===== src/rtl/uart_pkg.sv =====
// Shared types and constants for the UART receive FIFO.
package uart_pkg;

   typedef logic [7:0] uart_byte_t;

   localparam int UART_DEF_DEPTH = 16;

   // Increment an 8-bit counter, holding at 255.
   function automatic logic [7:0] sat_inc8(input logic [7:0] v);
      return (v == 8'hFF) ? v : v + 8'd1;
   endfunction

endpackage


===== src/rtl/uart_fifo_mem.sv =====
// Byte storage for the UART receive FIFO: Depth x 8.
// One synchronous write port and one asynchronous read port.
module uart_fifo_mem
   import uart_pkg::*;
#(
   parameter  int Depth = UART_DEF_DEPTH,
   localparam int AW    = $clog2(Depth)
) (
   input  logic            clk,
   input  logic            i_we,
   input  logic [AW-1:0]   i_waddr,
   input  uart_byte_t      i_wdata,
   input  logic [AW-1:0]   i_raddr,
   output uart_byte_t      o_rdata
);

   uart_byte_t r_mem [Depth];

   // Write port; contents need no reset because pointers define validity.
   always_ff @(posedge clk) begin
      if (i_we) r_mem[i_waddr] <= i_wdata;
   end

   assign o_rdata = r_mem[i_raddr];

endmodule


===== src/rtl/uart_rx_fifo.sv =====
// UART receive FIFO: turns rxDone rising edges into byte pushes, buffers
// them, and reports occupancy plus sticky overflow / framing-error flags.
// Optional: define UART_RX_FIFO_STATS_EN to add saturating dropCount and
// errCount outputs.
module uart_rx_fifo
   import uart_pkg::*;
#(
   parameter int Depth           = UART_DEF_DEPTH,
   parameter int AlmostFullLevel = Depth - 4
) (
   input  logic                    clk,
   input  logic                    nReset,
   input  uart_byte_t              rxData,
   input  logic                    rxDone,
   input  logic                    rxErr,
   output uart_byte_t              outData,
   output logic                    outValid,
   input  logic                    outReady,
   output logic [$clog2(Depth):0]  count,
   output logic                    almostFull,
   output logic                    overflow,
   output logic                    frameErr,
   input  logic                    clrFlags
`ifdef UART_RX_FIFO_STATS_EN
   ,
   output logic [7:0]              dropCount,
   output logic [7:0]              errCount
`endif
);

   localparam int AW = $clog2(Depth);

   logic [AW:0] r_wptr, r_rptr;
   logic        r_done_d, r_armed, r_pend, r_wr;
   uart_byte_t  r_wdata;

   logic        w_rise, w_empty, w_full, w_pop, w_push, w_drop;
   logic [AW:0] w_count;
   uart_byte_t  w_rdata;

   // r_armed stays low after reset until rxDone is seen low, so a done
   // level held across reset release cannot masquerade as a new edge.
   assign w_rise   = rxDone & ~r_done_d & r_armed;
   assign w_empty  = (r_wptr == r_rptr);
   assign w_full   = (r_wptr[AW] != r_rptr[AW]) &&
                     (r_wptr[AW-1:0] == r_rptr[AW-1:0]);
   assign w_pop    = ~w_empty & outReady;
   // A pop in the same cycle frees the slot, so a full FIFO still accepts.
   assign w_push   = r_wr & (~w_full | w_pop);
   assign w_drop   = r_wr & w_full & ~w_pop;
   assign w_count  = r_wptr - r_rptr;

   assign count      = w_count;
   assign outValid   = ~w_empty;
   assign outData    = w_empty ? '0 : w_rdata;
   assign almostFull = (int'(w_count) >= AlmostFullLevel);

   // Edge detect and two-stage push pipeline: edge -> sample data -> write.
   always_ff @(posedge clk or negedge nReset) begin
      if (!nReset) begin
         r_done_d <= 1'b0;
         r_armed  <= 1'b0;
         r_pend   <= 1'b0;
         r_wr     <= 1'b0;
         r_wdata  <= '0;
      end else begin
         r_done_d <= rxDone;
         r_armed  <= r_armed | ~rxDone;
         r_pend   <= w_rise & ~rxErr;
         r_wr     <= r_pend;
         if (r_pend) r_wdata <= rxData;
      end
   end

   // Read/write pointers, one extra MSB to tell full from empty.
   always_ff @(posedge clk or negedge nReset) begin
      if (!nReset) begin
         r_wptr <= '0;
         r_rptr <= '0;
      end else begin
         if (w_push) r_wptr <= r_wptr + 1'b1;
         if (w_pop)  r_rptr <= r_rptr + 1'b1;
      end
   end

   // Sticky flags; a setting event beats a simultaneous clear.
   always_ff @(posedge clk or negedge nReset) begin
      if (!nReset) begin
         overflow <= 1'b0;
         frameErr <= 1'b0;
      end else begin
         overflow <= (overflow & ~clrFlags) | w_drop;
         frameErr <= (frameErr & ~clrFlags) | rxErr;
      end
   end

`ifdef UART_RX_FIFO_STATS_EN
   logic r_err_d;

   // Saturating event counters, zeroed by clrFlags.
   always_ff @(posedge clk or negedge nReset) begin
      if (!nReset) begin
         r_err_d   <= 1'b0;
         dropCount <= '0;
         errCount  <= '0;
      end else begin
         r_err_d <= rxErr;
         if (clrFlags) begin
            dropCount <= '0;
            errCount  <= '0;
         end else begin
            if (w_drop)            dropCount <= sat_inc8(dropCount);
            if (rxErr && !r_err_d) errCount  <= sat_inc8(errCount);
         end
      end
   end
`endif

   uart_fifo_mem #(.Depth(Depth)) u_mem (
      .clk     (clk),
      .i_we    (w_push),
      .i_waddr (r_wptr[AW-1:0]),
      .i_wdata (r_wdata),
      .i_raddr (r_rptr[AW-1:0]),
      .o_rdata (w_rdata)
   );

endmodule


===== config.mk =====
export PLATFORM = ihp-sg13g2
export DESIGN_NAME = uart_rx_fifo
export DESIGN_NICKNAME = d
export VERILOG_FILES = /design/src/rtl/uart_pkg.sv /design/src/rtl/uart_fifo_mem.sv /design/src/rtl/uart_rx_fifo.sv
export SDC_FILE = /design/constraint.sdc
export NUM_CORES = 1
export LEC_CHECK = 0
export BUFFER_PORTS_ARGS = -buffer_cell sg13g2_buf_4
export CAP_MARGIN = 20
export CORE_MARGIN = 30
export CORE_UTILIZATION = 55
export CTS_CLUSTER_DIAMETER = 150
export DETAILED_ROUTE_END_ITERATION = 6
export HOLD_SLACK_MARGIN = 0.1
export PLACE_DENSITY = 0.86
export SLEW_MARGIN = 5
export SYNTH_ARGS = -nofsm -noshare
export SYNTH_HDL_FRONTEND = slang
export SYNTH_SLANG_ARGS = --single-unit

===== constraint.sdc =====
create_clock -name clk -period 1.67 [get_ports clk]
set_input_delay 0.501 -clock clk [delete_from_list [all_inputs] [get_ports clk]]
set_output_delay 0.501 -clock clk [all_outputs]
set_load 0.005 [all_outputs]

==> results.md, run 1 <==
* Run status: complete, but fails checks
* Violations in the final reports: max-fanout violations, negative setup slack
* Dominant combinational cell family by area after synthesis: multiplexers
* Average cell area after synthesis at 27.25 µm²
* Unrepaired setup endpoints after global routing: yes
* Number of tap cells inserted at 0
* Diode count at 0
* Clock tree from TritonCTS: built
* Count of unresolved DRC violations after routing at 0
* Worst VDD drop at 9.893 mV
* 1st-iter DRT viols at 403
* Hold worst-path end: r_done_d
* Routability-driven placement congestion ratio at 0.4723
* PwrDens at about 960 nW/µm²
* Post-route ant nets at 0
* Buffers added on ports at 30
* WP data required at 1170 ps
* Via density per instance at 6.561
* Area after detailed placement at 14,400 µm²
* Biggest fanout along the worst timing path at 4
* Maximum level of the CTS H-tree at 5
* Clock buffer depth at 3
* Synthesis Warnings at 1
* Antenna violations before repair at 0
* Clock tree skew after final layout at roughly 11 ps
* Share of the synthesized area in the top cell type at a little under three fifths
* Initial Utilization at between 50% and 60%
* Reg2reg setup slack at -50 ps
* Fin. Hold Viols at 0
* Simple-Gate Fraction of Synth Area at under 10%
* Number of cell rows at 40
* Period Utilization, post-route at 122.4%
* Source of the worst hold timing path: rxDone
* Number of iterations in the first detailed-routing pass at 5
* Summed negative setup slack over all endpoints at -3605 ps
* Number of max-capacitance violations reported at 0
* Number of global-route vias before repair at between 4,000 and 5,000
* Number of max-slew violations in the final report at 0
* GRT Util Overall at 6.924%
* Clock latency reported for the late side of the worst-skew pair at around 370 ps
* Detailed-route wire length per cell at 35.82 µm
* Die X at 214.7 µm
* CP max-delay cell: sg13g2_dfrbpq_2
* Slew headroom at about nine tenths
* Vias at 4,770
* Gr ovfl total at 0
* Arrival @ worst endpoint at 1540 ps
* Final net count at ~740
* Critical path endpoint category: output port
* Maximum clock rate at around 490 MHz
* Pin count of the biggest net entering global routing at 17
* Area added between synthesis and finish at 25.20%
* Critical R2R Launch: r_wptr[1]
* Final critical-path setup slack at -374.3 ps
* Root cell of the clock tree: sg13g2_buf_8
* Dominant cells by area after synthesis: sg13g2_dfrbpq_1 (57%), sg13g2_mux2_1 (19%), sg13g2_mux4_1 (12%)
* Dominant cell by count in the synthesized netlist: sg13g2_dfrbpq_1
* Instance count along the most critical hold path at 1
* Endpoint of the lowest-slack register-to-register path: u_mem.r_mem[9][2]
* Most instantiated flip-flop cell in the synthesis netlist: sg13g2_dfrbpq_1
* Finished layout cell area at 16,480 µm²
* Number of max-fanout violations in the final report at 1
* Leak at ~590 nW
* Number of cells traversed by the worst register-to-register path at 10
* Post-synthesis share of cell area spent on xor and xnor gates at 2.206%
* Routed wire length at roughly 26,000 µm
* Slowest Stage Delay on Critical Path at 200 ps
* Element type at the critical path start: register
* Synth Cell Area at between 10,000 and 15,000 µm²
* Ordered cell list for the critical path: nor2b_2 -> o21ai_1 -> buf_1 -> nand2_2 -> or2_1 -> a221oi_1 -> a21o_1 -> buf_4
* Library cell occupying the most area in the post-synthesis netlist: sg13g2_dfrbpq_1
* Die ar. at 46,090 µm²
* Number of flip-flops and latches in the synthesized netlist at 152
* Worst min-delay path class: primary input to register
* Number of instances in the synthesized netlist at a little under 500
* Hold_buf cts at 0
* Die height at 214.7 µm
* Most numerous cell types in the synthesized netlist: sg13g2_dfrbpq_1 (152), sg13g2_mux2_1 (136), sg13g2_mux4_1 (40)
* Sequential fraction of the synthesis area at 56.58%
* Setup violations, final at 22
* Core occupancy in the finished layout at 70.72%
* Shortest period the worst path allows at 2044 ps
* Share of layout cells above drive strength 1 at 19.67%
* Clock Pin Slew Worst Setup and Hold Paths at 30 ps
* Placement-stage worst setup slack at 14.12 ps
* TritonCTS sink count at 152
* Unique masters post-synth at 33
* Global-route wire length before repair at 36,140 µm
* Boundary pin count at 31
* DP HPWL at approximately 16,000 µm
* Crit path kind: register to output port
* Multiplexer share of the synthesized area at 30.33%
* Area fraction in compound gates after synthesis at 0.7718%
* Slew at the pin with the worst max-slew slack at between 200 and 300 ps
* CTS buffer count at 49
* Area of the core at 23,300 µm²
[worst max-delay path by stage]
| stage | start | end | slack, ps | cells after the start |
|---|---|---|---|---|
| after global placement | r_rptr[0] | outData[2] | 60 | 5 |
| after detailed placement | outReady | u_mem.r_mem[12][6] | 10 | 5 |
| after global routing | r_rptr[0] | almostFull | -460 | 8 |
| after floorplan | r_rptr[0] | outData[0] | 60 | 5 |
| final | r_rptr[0] | almostFull | -370 | 8 |
| after CTS | r_rptr[0] | almostFull | -260 | 8 |
[state kept, by name (all words and copies together) (netlist names)]
name and count:
r_rptr 5, r_done_d 1, r_wdata 8, r_armed 1, r_wr 1, r_wptr 5, r_pend 1, frameErr 1
u_mem.r_mem 128, overflow 1
[through the flow]
stage | hold slack [ps] | std cells | power (mW)
finish | 227.7 | 727 | 15.81
global route | 185.5 | 727 | 16.31
CTS | 207.3 | 716 | 15.53
detailed placement | 237.3 | 641 | 11.11
global placement | 231.4 | 641 | 10.96
floorplan | 191.1 | 610 | 9.893
[critical path, delay by kind of cell (launching register included)]
family                 cells  cell delay (ps)
AOI/OAI and AO/OA          3              470
buffers and inverters      2              220
DFF                        1              200
and+or+nand+nor            3              300
[layout by cell type (no fill, tap or decap), drive strengths merged, types with 3 or more instances in the layout]
| master | netlist | layout |
|---|---|---|
| buf | 52 | 161 |
| nor3 | 8 | 8 |
| nand4 | 3 | 3 |
| nor2 | 8 | 8 |
| nand3 | 5 | 5 |
| tiehi | 1 | 128 |
| nand2b | 7 | 7 |
| xor2 | 5 | 5 |
| inv | 7 | 15 |
| mux4 | 40 | 40 |
| xnor2 | 15 | 15 |
| and2 | 12 | 12 |
| mux2 | 136 | 136 |
| nand2 | 13 | 13 |
| dfrbpq | 152 | 152 |
[timing repair]
item                                    in CTS  in global routing
pin swaps                                   24                 13
gates cloned                                 0                  0
endpoints found under the setup margin      13                141
setup buffers                               18                 15
gates resized for setup                     40                 16
[routing by layer]
layer	vias up	global-route usage [%]	wire (µm)
Metal1	2253	-	-
Metal3	217	10.10	9741
Metal5	-	0	81
Metal4	8	0.2866	1794
Metal2	2292	18.20	14420
[area by class of cell]
class                      count  area [µm²]
tie                          128       929.0
clock buffer                  49        1504
fill                         829        6820
timing repair buffer         112        1430
sequential                   152        7461
clock inverter                 8       43.55
inverter                       7       39.92
multi-input combinational    271        5069
[cell families after synthesis]
kind of cell	Yosys count
AO/OA/AOI/OAI	9
other	1
flip-flops	152
buffers and inverters	59
XOR/XNOR	20
AND/OR/NAND/NOR	66
multiplexers	176
[power by group]
group | internal (mW) | total [mW] | switching (mW)
logic | 2.77 | 4.48 | 1.70
clock network | 2.85 | 4.11 | 1.26
registers | 6.63 | 7.22 | 0.594
Power figures use the tool's default switching activity.
==> run 2: changes to the inputs <==
--- a/config.mk
+++ b/config.mk
@@ -12,8 +12,10 @@
 export CTS_CLUSTER_DIAMETER = 150
 export DETAILED_ROUTE_END_ITERATION = 6
 export HOLD_SLACK_MARGIN = 0.1
+export MAX_ROUTING_LAYER = Metal4
 export PLACE_DENSITY = 0.86
 export SLEW_MARGIN = 5
 export SYNTH_ARGS = -nofsm -noshare
 export SYNTH_HDL_FRONTEND = slang
+export SYNTH_HIERARCHICAL = 1
 export SYNTH_SLANG_ARGS = --single-unit
==> run 2 against run 1 <==
The run still ends with max-fanout violations, negative setup slack unresolved. Utilization up 1.6 points. Routed wire length down 3.3%. Non-clock buffer count up 13. Critical path type unchanged. Largest cell class unchanged. Largest power group unchanged.
==> results.md, run 2 <==
* Clock tree from TritonCTS: built
* Number of max-fanout violations in the final report at 1 (unchanged)
* Largest reg by FF count: u_mem/r_mem
* Number of instances in the synthesized netlist at 504 (+4.3%)
* Biggest regs: u_mem/r_mem x128, r_wdata x8
* Average cell area after synthesis at 26.11 µm² (-4.2%)
* Slew at the pin with the worst max-slew slack at 233.8 ps (-55.66 ps)
* Instance count along the most critical hold path at 1 (unchanged)
* Slew headroom at 90.68% (+2.2 points)
* Number of global-route vias before repair at 5,125 (+4.9%)
* Number of iterations in the first detailed-routing pass at 4 (-1)
* Clock latency reported for the late side of the worst-skew pair at 370 ps (about the same)
* Period Utilization, post-route at 116.7% (-5.7 points)
* Multiplexer share of the synthesized area at 28.13% (-2.2 points)
* Vias at 4,767 (-0.063%)
* Dominant cells by area after synthesis: sg13g2_dfrbpq_1 (57%), sg13g2_mux2_1 (18%), sg13g2_mux4_1 (9.3%)
* Highest-count cells in the layout ignoring fill and taps: sg13g2_dfrbpq_1 (145), sg13g2_mux2_1 (128), sg13g2_tiehi (128)
* Clock Pin Slew Worst Setup and Hold Paths at 20 ps (about the same)
* Routed wire length at 25,190 µm (-3.3%)
* Simple-Gate Fraction of Synth Area at 5.943% (+1.3 points)
* Critical path endpoint category: output port
* Placement-stage worst setup slack at -62.44 ps (-76.56 ps)
* Number of cells traversed by the worst register-to-register path at 9 (-1)
* DP HPWL at 16,520 µm (+3.5%)
* Register area at 7459 µm² (about the same)
* Boundary pin count at 31 (unchanged)
* Hold worst-path end: r_done_d
* Run status: complete, but fails checks
* Pin count of the biggest net entering global routing at 17 (unchanged)
* Gr ovfl total at 0 (unchanged)
* Critical R2R Launch: r_rptr[0]
* Unrepaired setup endpoints after global routing: yes
* Final net count at 770 (+4.8%)
* Clock tree skew after final layout at 6.666 ps (-4.505 ps)
* Leak at 570.5 nW (-3.0%)
* Ordered cell list for the critical path: buf_16 -> buf_8 -> mux4_1 -> a22oi_1 -> nand2_2 -> and2_1 -> buf_4
* Footprint of the multi-input gates at 5039 µm² (-0.61%)
* WP data required at 1170 ps (about the same)
* Unique masters post-synth at 32 (-3.0%)
* TritonCTS sink count at 152 (unchanged)
* Count of unresolved DRC violations after routing at 0 (unchanged)
* Source of the worst hold timing path: rxDone
* Post-route ant nets at 0 (unchanged)
* Most instantiated flip-flop cell in the synthesis netlist: sg13g2_dfrbpq_1
* Diode count at 0 (unchanged)
* Post-synthesis share of cell area spent on xor and xnor gates at 2.096% (-0.11 points)
* Area of the core at 23,300 µm² (unchanged)
* GRT Util Overall at 10.20% (+3.3 points)
* Maximum level of the CTS H-tree at 5 (unchanged)
* Sum of Metal3 wire segment lengths after detailed routing at 10,190 µm (+4.6%)
* Slowest Stage Delay on Critical Path at 240 ps (+40 ps)
* Uppermost layer routed: Metal4
* Finished layout cell area at 16,850 µm² (+2.3%)
* 1st-iter DRT viols at 255 (-37%)
* Number of max-capacitance violations reported at 0 (unchanged)
* Worst VDD drop at 7.463 mV (-25%)
* Number of tap cells inserted at 0 (unchanged)
* Final critical-path setup slack at -279.6 ps (+94.68 ps)
* Library cell occupying the most area in the post-synthesis netlist: sg13g2_dfrbpq_1
* Number of max-slew violations in the final report at 0 (unchanged)
* Most numerous cell types in the synthesized netlist: sg13g2_dfrbpq_1 (152), sg13g2_mux2_1 (128), sg13g2_mux4_1 (32)
* Buffers added on ports at 30 (unchanged)
* Violations in the final reports: max-fanout violations, negative setup slack
* Flip-flop count of the largest register after layout at 128 (unchanged)
* Element type at the critical path start: register
* Global-route wire length before repair at 38,170 µm (+5.6%)
* Core occupancy in the finished layout at 72.34% (+1.6 points)
* Shortest period the worst path allows at 1950 ps (-94.68 ps)
* Length of routed wiring on Metal2 at 14,080 µm (-2.4%)
* Sequential fraction of the synthesis area at 56.59% (about the same)
* Detailed-route wire length per cell at 33.06 µm (-7.7%)
* Number of flip-flops and latches in the synthesized netlist at 152 (unchanged)
* Maximum clock rate at 512.9 MHz (+4.9%)
* Crit path kind: register to output port
* Hold_buf cts at 0 (unchanged)
* Clock buffer depth at 3 (unchanged)
* Setup violations, final at 13 (-41%)
* Dominant combinational cell family by area after synthesis: multiplexers
* Number of cell rows at 40 (unchanged)
* Worst min-delay path class: primary input to register
* Root cell of the clock tree: sg13g2_buf_8
* Tightest hold margin at 231.6 ps (+3.879 ps)
* CTS buffer count at 49 (unchanged)
* Via density per instance at 6.256 (-4.7%)
* Die height at 214.7 µm (unchanged)
* Routability-driven placement congestion ratio at 0.6242 (+32%)
* Synth Cell Area at 13,160 µm² (unchanged)
* Leading cell type in the layout, fill and taps excluded: sg13g2_dfrbpq_1
* Share of layout cells above drive strength 1 at 19.95% (+0.28 points)
* Share of the synthesized area in the top cell type at 56.59% (about the same)
* WL Metal4 at 919 µm (-49%)
* Buffers and inverters on the worst path at 3 (+1)
* Endpoint of the lowest-slack register-to-register path: u_mem/r_mem[0][2]
* Arrival @ worst endpoint at 1450 ps (-90 ps)
* Fin. Hold Viols at 0 (unchanged)
* Reg2reg setup slack at 120 ps (+170 ps)
* Dominant cell by count in the synthesized netlist: sg13g2_dfrbpq_1
* Synthesis Warnings at 4 (+3)
* Summed negative setup slack over all endpoints at -2939 ps (+665.6 ps)
* Area after detailed placement at 14,730 µm² (+2.3%)
* Die X at 214.7 µm (unchanged)
* Layout fillers at 832 (+0.36%)
* Die ar. at 46,090 µm² (unchanged)
* CP max-delay cell: sg13g2_mux4_1
* Area added between synthesis and finish at 28.06%
* Antenna violations before repair at 0 (unchanged)
* Area fraction in compound gates after synthesis at 1.953% (+1.2 points)
* Biggest fanout along the worst timing path at 8 (+4)
* Largest delay share family, worst path: buffers and inverters
* PwrDens at 915.6 nW/µm² (-4.6%)
* Initial Utilization at 56.49% (unchanged)
==> run 2: metrics by stage <==
stage | std cells | total power, mW
finish | 762 | 15.43
global route | 762 | 15.97
CTS | 760 | 15.31
detailed placement | 681 | 10.62
global placement | 681 | 10.46
floorplan | 631 | 9.291
==> run 2: layer usage <==
metal | track usage (%) | vias up
Metal5 | - | -
Metal4 | 0.4204 | 0
Metal3 | 10.88 | 128
Metal2 | 19.12 | 2272
Metal1 | - | 2367
==> run 2: area by class of cell <==
class | count | area share (%)
Tie cell | 128 | 5.513
Multi-Input combinational cell | 295 | 29.90
Timing Repair Buffer | 125 | 10.98
Inverter | 5 | 0.1615
Sequential cell | 152 | 44.26
Clock inverter | 8 | 0.2584
Clock buffer | 49 | 8.926
==> run 2: worst max path at each step <==
stage                     startpoint         end  slack (ps)  cells past startpoint
after floorplan            r_rptr[3]  outData[0]         210                      6
after global placement     r_rptr[0]  outData[5]         -60                      8
after detailed placement   r_rptr[0]  outData[4]         -60                      8
after CTS                  r_rptr[2]  outData[5]        -260                      7
after global routing       r_wptr[1]  almostFull        -370                      8
final                      r_rptr[2]  outData[5]        -280                      7
==> run 2: logic make-up (layout without fill, tap and decap cells) <==
kind of cell	count (synthesis)	after routing
mux	168	168
flops	152	152
simple gates	84	84
buf+inv	56	187
compound gates	24	24
xor+xnor	19	19
other cells	1	128
==> run 2: power by group <==
group | switching, mW | internal [mW]
sequential | 0.471 | 6.32
combinational | 1.72 | 2.82
clock | 1.25 | 2.85
total | 3.44 | 12.0
==> run 2: what timing repair did <==
action	4_1_cts	5_1_grt
setup buffers	22	7
endpoints found under the setup margin	13	112
resized for setup	33	10
pin swaps	18	13
